`config.mk`:
```
export PLATFORM = ihp-sg13g2
export DESIGN_NAME = mem_port_arbiter_flat
export DESIGN_NICKNAME = d
export VERILOG_FILES = /design/src/rtl/mem_port_arbiter_if.sv /design/src/rtl/mem_port_arbiter.sv /design/src/flat_wrapper.sv
export SDC_FILE = /design/constraint.sdc
export NUM_CORES = 1
export LEC_CHECK = 0
export ABC_CLOCK_PERIOD_IN_PS = 1000
export BUFFER_PORTS_ARGS = -buffer_cell sg13g2_buf_2
export CAP_MARGIN = 10
export CORE_MARGIN = 25
export CORE_UTILIZATION = 30
export CTS_CLUSTER_DIAMETER = 150
export DETAILED_ROUTE_END_ITERATION = 8
export PLACE_DENSITY = 0.63
export SLEW_MARGIN = 10
export SYNTH_ARGS = -nofsm -noshare
export SYNTH_HDL_FRONTEND = slang
export SYNTH_SLANG_ARGS = --single-unit
```
`constraint.sdc`:
```
create_clock -name clk -period 1 [get_ports clk]
set_input_delay 0.05 -clock clk [delete_from_list [all_inputs] [get_ports clk]]
set_output_delay 0.05 -clock clk [all_outputs]
set_load 0.03 [all_outputs]
```
`src/rtl/mem_port_arbiter_if.sv`:
```
// Bundle of the fetch port, the data port and the shared-memory command port.
// The arbiter connects through the slave modport; requesters and memory use the master modport.
interface mem_port_arbiter_if #(
  parameter int ADDR_W = 32,
  parameter int DATA_W = 32
);
  logic              if_req;
  logic [ADDR_W-1:0] if_addr;
  logic [DATA_W-1:0] if_rdata;
  logic              if_ack;

  logic              dm_req;
  logic [3:0]        dm_we;
  logic [ADDR_W-1:0] dm_addr;
  logic [DATA_W-1:0] dm_wdata;
  logic [DATA_W-1:0] dm_rdata;
  logic              dm_ack;

  logic              mem_req;
  logic [ADDR_W-1:0] mem_addr;
  logic [3:0]        mem_we;
  logic [DATA_W-1:0] mem_wdata;
  logic [DATA_W-1:0] mem_rdata;
  logic              mem_ready;

  modport slave (
    input  if_req, if_addr, dm_req, dm_we, dm_addr, dm_wdata, mem_rdata, mem_ready,
    output if_rdata, if_ack, dm_rdata, dm_ack, mem_req, mem_addr, mem_we, mem_wdata
  );

  modport master (
    output if_req, if_addr, dm_req, dm_we, dm_addr, dm_wdata, mem_rdata, mem_ready,
    input  if_rdata, if_ack, dm_rdata, dm_ack, mem_req, mem_addr, mem_we, mem_wdata
  );
endinterface

```
`src/rtl/mem_port_arbiter.sv`:
```
// Shares one single-ported memory between instruction fetch and data access.
// Data wins contested arbitrations until fetch has lost STARVE_LIMIT times in a row.
module mem_port_arbiter #(
  parameter int ADDR_W       = 32,
  parameter int DATA_W       = 32,
  parameter int STARVE_LIMIT = 4
) (
  input logic              clk,
  input logic              rst,
  mem_port_arbiter_if.slave bus
);

  typedef enum logic [1:0] {
    IDLE   = 2'd0,
    BUSY_I = 2'd1,
    BUSY_D = 2'd2
  } state_t;

  localparam logic [3:0] LIMIT = 4'(STARVE_LIMIT);

  state_t            state_q, state_d;
  logic [ADDR_W-1:0] addr_q, addr_d;
  logic [3:0]        we_q, we_d;
  logic [DATA_W-1:0] wdata_q, wdata_d;
  logic [DATA_W-1:0] if_rdata_q, if_rdata_d;
  logic [DATA_W-1:0] dm_rdata_q, dm_rdata_d;
  logic [3:0]        starve_cnt_q, starve_cnt_d;
  logic              pick_if, pick_dm;

  always_comb begin
    state_d      = state_q;
    addr_d       = addr_q;
    we_d         = we_q;
    wdata_d      = wdata_q;
    if_rdata_d   = if_rdata_q;
    dm_rdata_d   = dm_rdata_q;
    starve_cnt_d = starve_cnt_q;
    pick_if      = 1'b0;
    pick_dm      = 1'b0;

    case (state_q)
      IDLE: begin
        pick_if = bus.if_req && (!bus.dm_req || (starve_cnt_q >= LIMIT));
        pick_dm = bus.dm_req && !pick_if;
        if (pick_if) begin
          state_d      = BUSY_I;
          addr_d       = bus.if_addr;
          we_d         = 4'b0000;
          wdata_d      = '0;
          starve_cnt_d = 4'd0;
        end else if (pick_dm) begin
          state_d = BUSY_D;
          addr_d  = bus.dm_addr;
          we_d    = bus.dm_we;
          wdata_d = bus.dm_wdata;
          // Only a data grant that actually made fetch wait counts toward starvation.
          if (bus.if_req) begin
            starve_cnt_d = (starve_cnt_q == 4'hF) ? starve_cnt_q : starve_cnt_q + 4'd1;
          end else begin
            starve_cnt_d = 4'd0;
          end
        end
      end
      BUSY_I: begin
        if (bus.mem_ready) begin
          if_rdata_d = bus.mem_rdata;
          state_d    = IDLE;
        end
      end
      BUSY_D: begin
        if (bus.mem_ready) begin
          dm_rdata_d = bus.mem_rdata;
          state_d    = IDLE;
        end
      end
      default: state_d = IDLE;
    endcase
  end

  always_ff @(posedge clk or negedge rst) begin
    if (!rst) begin
      state_q      <= IDLE;
      addr_q       <= '0;
      we_q         <= 4'b0000;
      wdata_q      <= '0;
      if_rdata_q   <= '0;
      dm_rdata_q   <= '0;
      starve_cnt_q <= 4'd0;
    end else begin
      state_q      <= state_d;
      addr_q       <= addr_d;
      we_q         <= we_d;
      wdata_q      <= wdata_d;
      if_rdata_q   <= if_rdata_d;
      dm_rdata_q   <= dm_rdata_d;
      starve_cnt_q <= starve_cnt_d;
    end
  end

  // Ack and read data bypass the register so requesters see data in the ack cycle.
  assign bus.if_ack    = (state_q == BUSY_I) && bus.mem_ready;
  assign bus.dm_ack    = (state_q == BUSY_D) && bus.mem_ready;
  assign bus.if_rdata  = bus.if_ack ? bus.mem_rdata : if_rdata_q;
  assign bus.dm_rdata  = bus.dm_ack ? bus.mem_rdata : dm_rdata_q;
  assign bus.mem_req   = (state_q != IDLE);
  assign bus.mem_addr  = addr_q;
  assign bus.mem_we    = we_q;
  assign bus.mem_wdata = wdata_q;

endmodule
```
`src/flat_wrapper.sv`:
```
// flat-port wrapper written by rule: the top's interface ports become plain ports
module mem_port_arbiter_flat 
#(
  parameter int ADDR_W       = 32,
  parameter int DATA_W       = 32,
  parameter int STARVE_LIMIT = 4
)
  (clk, rst, bus_if_req, bus_if_addr, bus_dm_req, bus_dm_we, bus_dm_addr, bus_dm_wdata, bus_mem_rdata, bus_mem_ready, bus_if_rdata, bus_if_ack, bus_dm_rdata, bus_dm_ack, bus_mem_req, bus_mem_addr, bus_mem_we, bus_mem_wdata);
  mem_port_arbiter_if #(.ADDR_W(ADDR_W), .DATA_W(DATA_W)) bus_i ();
  input logic clk;
  input logic rst;
  input wire logic [$bits(bus_i.if_req)-1:0] bus_if_req;
  input wire logic [$bits(bus_i.if_addr)-1:0] bus_if_addr;
  input wire logic [$bits(bus_i.dm_req)-1:0] bus_dm_req;
  input wire logic [$bits(bus_i.dm_we)-1:0] bus_dm_we;
  input wire logic [$bits(bus_i.dm_addr)-1:0] bus_dm_addr;
  input wire logic [$bits(bus_i.dm_wdata)-1:0] bus_dm_wdata;
  input wire logic [$bits(bus_i.mem_rdata)-1:0] bus_mem_rdata;
  input wire logic [$bits(bus_i.mem_ready)-1:0] bus_mem_ready;
  output wire logic [$bits(bus_i.if_rdata)-1:0] bus_if_rdata;
  output wire logic [$bits(bus_i.if_ack)-1:0] bus_if_ack;
  output wire logic [$bits(bus_i.dm_rdata)-1:0] bus_dm_rdata;
  output wire logic [$bits(bus_i.dm_ack)-1:0] bus_dm_ack;
  output wire logic [$bits(bus_i.mem_req)-1:0] bus_mem_req;
  output wire logic [$bits(bus_i.mem_addr)-1:0] bus_mem_addr;
  output wire logic [$bits(bus_i.mem_we)-1:0] bus_mem_we;
  output wire logic [$bits(bus_i.mem_wdata)-1:0] bus_mem_wdata;
  assign bus_i.if_req = bus_if_req;
  assign bus_i.if_addr = bus_if_addr;
  assign bus_i.dm_req = bus_dm_req;
  assign bus_i.dm_we = bus_dm_we;
  assign bus_i.dm_addr = bus_dm_addr;
  assign bus_i.dm_wdata = bus_dm_wdata;
  assign bus_i.mem_rdata = bus_mem_rdata;
  assign bus_i.mem_ready = bus_mem_ready;
  assign bus_if_rdata = bus_i.if_rdata;
  assign bus_if_ack = bus_i.if_ack;
  assign bus_dm_rdata = bus_i.dm_rdata;
  assign bus_dm_ack = bus_i.dm_ack;
  assign bus_mem_req = bus_i.mem_req;
  assign bus_mem_addr = bus_i.mem_addr;
  assign bus_mem_we = bus_i.mem_we;
  assign bus_mem_wdata = bus_i.mem_wdata;
  mem_port_arbiter #(.ADDR_W(ADDR_W), .DATA_W(DATA_W), .STARVE_LIMIT(STARVE_LIMIT)) u_core (.clk(clk), .rst(rst), .bus(bus_i));
endmodule
```
==> flow_summary.ini, run 1 <==
[clocking]
cts_tree = built
htreeDepth = 5
cts_root_buf = buf_8
clk_pin_slew_worst_paths_ns = 0.03
cts_sinks = 137
insertion_delay_ns = 0.37
cts_buffers = 49
clockBufferDepth = 3

[power]
power.clock.fraction = 0.217
p_sw_mw = 9.090
p_int_mw = 22.45
p_leak_nw = 1252
vdd_ir_drop_max_mv = 18.94
switching_share = 0.2882
power_density_nw_per_um2 = 1568
p_seq_frac = 0.372
power_frac_comb = 0.411

[critical_path]
crit_path_max_fanout = 8
crit_required_ns = 0.95
path_class = flip-flop to output port
endpoint_kind = output port
cp_data_arrival_time_ns = 1.20
startpoint_type = flip-flop

[job]
maxCapViolations = 0

[sta]
fin_skew_ns = 0.003148
finalSetupViolCount = 142
setup_slack_ns = -0.2542
hold_viol_final = 0
drv_fanout = 1
period_share = 1.254
maxSlewHeadroom = 0.9126
fin_hold_ws_ns = 0.09883
max_clock_freq_mhz = 797.3
tightest_slew_ns = 0.2193
rsz0062_at_grt = true
fin_crit_ns = 1.254
slew_viol_final = 0

[logic_synthesis]
ys_seq_elements = 137
synthSimpleGateAreaFrac = 0.1042
synth_area_um2 = 10920
synth_mux_area_frac = 0.1063
yosys.area.top_type = dfrbpq_1
synth.area.top_cells = dfrbpq_1 61%, mux2_1 11%, o21ai_1 9.3%
yosys_most_used_dff = dfrbpq_1
netlist_top_cells_count = 137 x dfrbpq_1, 112 x o21ai_1, 64 x mux2_1, 64 x nand4_1, 38 x inv_1
synth_comb_area_leader = multiplexers
synthDistinctLibCells = 20
syn_inst = 515
synth_compound_area_frac = 0.09387
syn_area_per_cell_um2 = 21.21
seq_area_frac_synth = 0.6146
synthesis.nets = 652
synth.top_cell.area_share = 0.6146
yosysMostFrequentCell = dfrbpq_1
yosysWarnings = 1
synth_xor_area_frac = 0

[routing]
wl_per_cell_um = 35.26
num_vias = 6616
drt-initial-drc-count = 439
viasPerCell = 5.993
drt_first_pass_iters = 4
ant_nets = 0
routed_wl_um = 38930
drcViolationCount = 0

[floorplanning]
rows = 50
num_tap_cells = 0
die-area_um2 = 57980
initial_core_util = 0.3040
die_x_um = 240.8
pin_count = 272
core_um2 = 35930
die-height_um = 240.8

[placement]
routabilityCongestion = 0.6019
port_buffers = 271
place_ws_ns = -0.01552
dp_hpwl_um = 24620

[layout]
drive_gt1_frac = 0.3813
final_nets = 1234
num_antenna_cells = 0
syn_to_final_growth_pct = 84.22

[worst_hold_path]
hold_path.class = input pin to flip-flop

[status]
outcome = complete, but fails checks
violations = fanout limit, setup timing

[global_route]
grt_overflow = 0
grt_pass1_wl_um = 54760
first_global_vias = 6659
grt_max_degree = 17
grt_antenna_before_repair = 0
grt_usage = 0.08538
[metrics by stage]
stage / power (mW) / util / instance area, µm² / std cells / setup TNS [ns]
global route: 32.69 / 0.5600 / 20120 / 1104 / -33.33
detailed placement: 20.18 / 0.3879 / 13940 / 842 / -0.1091
CTS: 30.58 / 0.5421 / 19470 / 1081 / -20.20
floorplan: 16.68 / - / 10920 / 515 / 0
finish: 31.54 / 0.5600 / 20120 / 1104 / -22.51
global placement: 20.12 / 0.3879 / 13940 / 842 / 0
[path summary, 6_finish.rpt]
check	startpoint	endpoint	slack [ns]	cells past startpoint
worst max-delay path	u_core.state_q[1]	bus_if_rdata[6]	-0.25	5
worst max register to register	u_core.state_q[1]	u_core.state_q[0]	-0.23	13
worst min register to register	u_core.bus.mem_wdata[13]	u_core.bus.mem_wdata[13]	0.29	2
max in group asynchronous	rst	u_core.dm_rdata_q[2]	0.26	5
min in group asynchronous	rst	u_core.if_rdata_q[29]	0.33	2
worst min-delay path	bus_dm_req	u_core.bus.mem_addr[13]	0.1	4
[area by class of cell]
type / count / area, µm²
Inverter: 39 / 235.9
Timing Repair Buffer: 581 / 8274
Clock inverter: 9 / 48.99
Fill cell: 1731 / 15810
Sequential cell: 137 / 6715
Multi-Input combinational cell: 289 / 3340
Clock buffer: 49 / 1504
[cells by family (layout without fill, tap and decap cells)]
family	after synthesis	in the layout
AOI/OAI and AO/OA	113	113
buffers and inverters	89	678
DFF	137	137
muxes	64	64
and+or+nand+nor	112	112
[power by group through the flow]
stage | sequential [mW] | combinational (mW) | clock (mW)
after floorplan | 12.7 | 4.00 | 0
after global placement | 11.7 | 8.44 | 0
after detailed placement | 11.7 | 8.47 | 0
after CTS | 11.7 | 12.0 | 6.89
after global routing | 11.9 | 13.6 | 7.23
final | 11.7 | 13.0 | 6.86
[metal layers]
metal	up-vias	global-route usage	wire length, µm
Metal5	-	0	0
Metal4	0	0.002994	1317
Metal3	216	0.1171	14980
Metal2	3263	0.2347	22640
Metal1	3137	-	-
[flip-flops by register name, indices dropped and copies added (netlist names)]
signal and cells:
u_core.bus.mem_addr 32, u_core.bus.mem_wdata 32, u_core.bus.mem_we 4, u_core.dm_rdata_q 32
u_core.if_rdata_q 32, u_core.starve_cnt_q 3, u_core.state_q 2
[critical path, stage by stage, from the launching register on]
cell	delay [ns]
dfrbpq_2	0.19
nand3b_1	0.13
buf_8	0.14
buf_16	0.09
mux2_1	0.17
buf_8	0.10
[placed cells by master, fill, tap and decap left out, types with 7 or more instances in the layout]
cell type and n:
dfrbpq_1 135, buf_8 126, inv_1 45, nand4_1 64
mux2_2 9, o21ai_1 112, buf_16 38, mux2_1 55
nand3_1 35, buf_2 234, dlygate4sd3_1 135, buf_4 7
buf_1 90
[what timing repair did]
action,CTS,global route
pin swaps,64,33
resized for setup,194,46
hold endpoints to repair,143,0
gates cloned,0,0
setup endpoints to repair,74,140
setup buffers,46,24
hold buffers,135,0
Power figures use the tool's default switching activity.
==> run 2, diff against run 1 <==
--- a/config.mk
+++ b/config.mk
@@ -5,15 +5,14 @@
 export SDC_FILE = /design/constraint.sdc
 export NUM_CORES = 1
 export LEC_CHECK = 0
-export ABC_CLOCK_PERIOD_IN_PS = 1000
 export BUFFER_PORTS_ARGS = -buffer_cell sg13g2_buf_2
 export CAP_MARGIN = 10
 export CORE_MARGIN = 25
-export CORE_UTILIZATION = 30
+export CORE_UTILIZATION = 45
 export CTS_CLUSTER_DIAMETER = 150
 export DETAILED_ROUTE_END_ITERATION = 8
-export PLACE_DENSITY = 0.63
-export SLEW_MARGIN = 10
+export PLACE_DENSITY = 0.85
+export SLEW_MARGIN = 15
 export SYNTH_ARGS = -nofsm -noshare
 export SYNTH_HDL_FRONTEND = slang
 export SYNTH_SLANG_ARGS = --single-unit
==> run 2 against run 1 <==
Compared with the run above: the run still ends with fanout limit, setup timing unresolved; wire length up 16%; global-route usage grew 4.4 points; sequential share of layout area decreased by 0.41 points; combinational power is 8% higher; critical endpoint is now bus_if_rdata[26].
==> flow_summary.ini, run 2 (synthesized netlist as in run 1, its figures left out) <==
[global_route]
grt_max_degree = 17
first_global_vias = 6879
grt_antenna_before_repair = 0
grt_overflow = 0
grt_pass1_wl_um = 59170
grt_usage = 0.1292

[sta]
fin_skew_ns = 0.009738
drv_fanout = 1
finalSetupTns_ns = -22.18
rsz0062_at_grt = true
maxSlewHeadroom = 0.9034
fin_crit_ns = 1.331
setup_slack_ns = -0.3313
period_share = 1.331
tightest_slew_ns = 0.2421
hold_viol_final = 0
finalSetupViolCount = 137
max_clock_freq_mhz = 751.2
slew_viol_final = 0

[power]
vdd_ir_drop_max_mv = 15.50
power_density_nw_per_um2 = 1613
p_leak_nw = 498.7

[job]
maxCapViolations = 0

[floorplanning]
num_tap_cells = 0
die-height_um = 205.8
initial_core_util = 0.4659
pin_count = 272
die-area_um2 = 42350
core_um2 = 23440
die_x_um = 205.8
rows = 40

[placement]
port_buffers = 271
place_ws_ns = -0.05206
routabilityCongestion = 0.6080
dp_hpwl_um = 24780

[critical_path]
crit_chain = buf_8 -> nand3b_1 -> buf_4 -> buf_16 -> buf_16 -> mux2_1 -> buf_8
endpoint_kind = output port
cp_slowest_cell = dfrbpq_2
path_class = flip-flop to output port
cpLargestDelayFamily = buffers and inverters
cp_data_arrival_time_ns = 1.28
crit_path_max_fanout = 8
max_stage_delay_ns = 0.19
critPathBufInv = 5
startpoint_type = flip-flop
crit_required_ns = 0.95

[layout]
num_antenna_cells = 0
syn_to_final_growth_pct = 86.46
layout_commonest_cell = buf_2
final_nets = 1241
fillCellCount = 568
drive_gt1_frac = 0.4023
final_cell_mix = 243 x buf_2, 136 x dlygate4sd3_1, 136 x dfrbpq_1
final_util = 0.8687

[clocking]
cts_buffers = 49
cts_root_buf = buf_8
cts_tree = built
cts_sinks = 137
htreeDepth = 5
clockBufferDepth = 3
clk_pin_slew_worst_paths_ns = 0.03
insertion_delay_ns = 0.37

[routing]
ant_nets = 0
num_vias = 7312
wl_per_cell_um = 40.62
drcViolationCount = 0
viasPerCell = 6.581
drt_first_pass_iters = 4
drt-initial-drc-count = 714
routed_wl_um = 45130

[status]
outcome = complete, but fails checks
violations = fanout limit, setup timing

[worst_hold_path]
hold_path.class = input pin to flip-flop
==> run 2: layout make-up <==
type | count | area [µm²] | share of cell area
Timing Repair Buffer | 588 | 8499 | 0.4174
Clock inverter | 9 | 48.99 | 0.002406
Multi-Input combinational cell | 289 | 3373 | 0.1656
Sequential cell | 137 | 6713 | 0.3297
Inverter | 39 | 225.0 | 0.01105
Clock buffer | 49 | 1504 | 0.07387
==> run 2: metrics by stage <==
stage	instances	cell area (µm²)	hold slack (ns)	power, mW
floorplan	515	10920	0.1310	16.68
global placement	846	13870	0.2252	20.06
detailed placement	846	13870	0.2269	20.29
CTS	1088	19320	0.1487	30.24
global route	1111	20360	0.1782	33.81
finish	1111	20360	0.1868	32.86
==> run 2: routing by layer <==
layer / up-vias / global-route usage / wire length, µm
Metal1: 3150 / - / -
Metal4: 18 / 0.01617 / 4674
Metal3: 498 / 0.1674 / 16380
Metal5: - / 0 / 56
Metal2: 3646 / 0.3564 / 24020
==> run 2: worst paths after layout <==
check	endpoint	cells after the start	startpoint	slack (ns)
max	bus_if_rdata[26]	7	u_core.state_q[1]	-0.33
min	u_core.if_rdata_q[9]	5	bus_mem_ready	0.19
max reg2reg	u_core.bus.mem_addr[18]	5	u_core.starve_cnt_q[2]	-0.12
min reg2reg	u_core.bus.mem_wdata[9]	2	u_core.bus.mem_wdata[9]	0.29
max in group asynchronous	u_core.bus.mem_addr[4]	4	rst	0.19
min in group asynchronous	u_core.dm_rdata_q[30]	2	rst	0.34
==> run 2: repair_timing <==
action                                 in CTS  in global routing
pin swaps                                   4                 74
endpoints found under the hold margin     134                  0
setup buffers                              48                 38
setup endpoints to repair                  74                169
hold buffers                              136                  0
resized for setup                         166                112
==> run 2: tightest hold or removal path: cells and delay by family <==
| kind | cells | cell delay [ns] |
|---|---|---|
| buffers and inverters | 3 | 0.27 |
| muxes | 1 | 0.15 |
| and+or+nand+nor | 1 | 0.05 |
==> run 2: power breakdown <==
part | internal (mW) | switching (mW) | total, mW
sequential | 11.0 | 0.917 | 11.9
clock | 4.77 | 2.18 | 6.94
combinational | 7.30 | 6.72 | 14.0
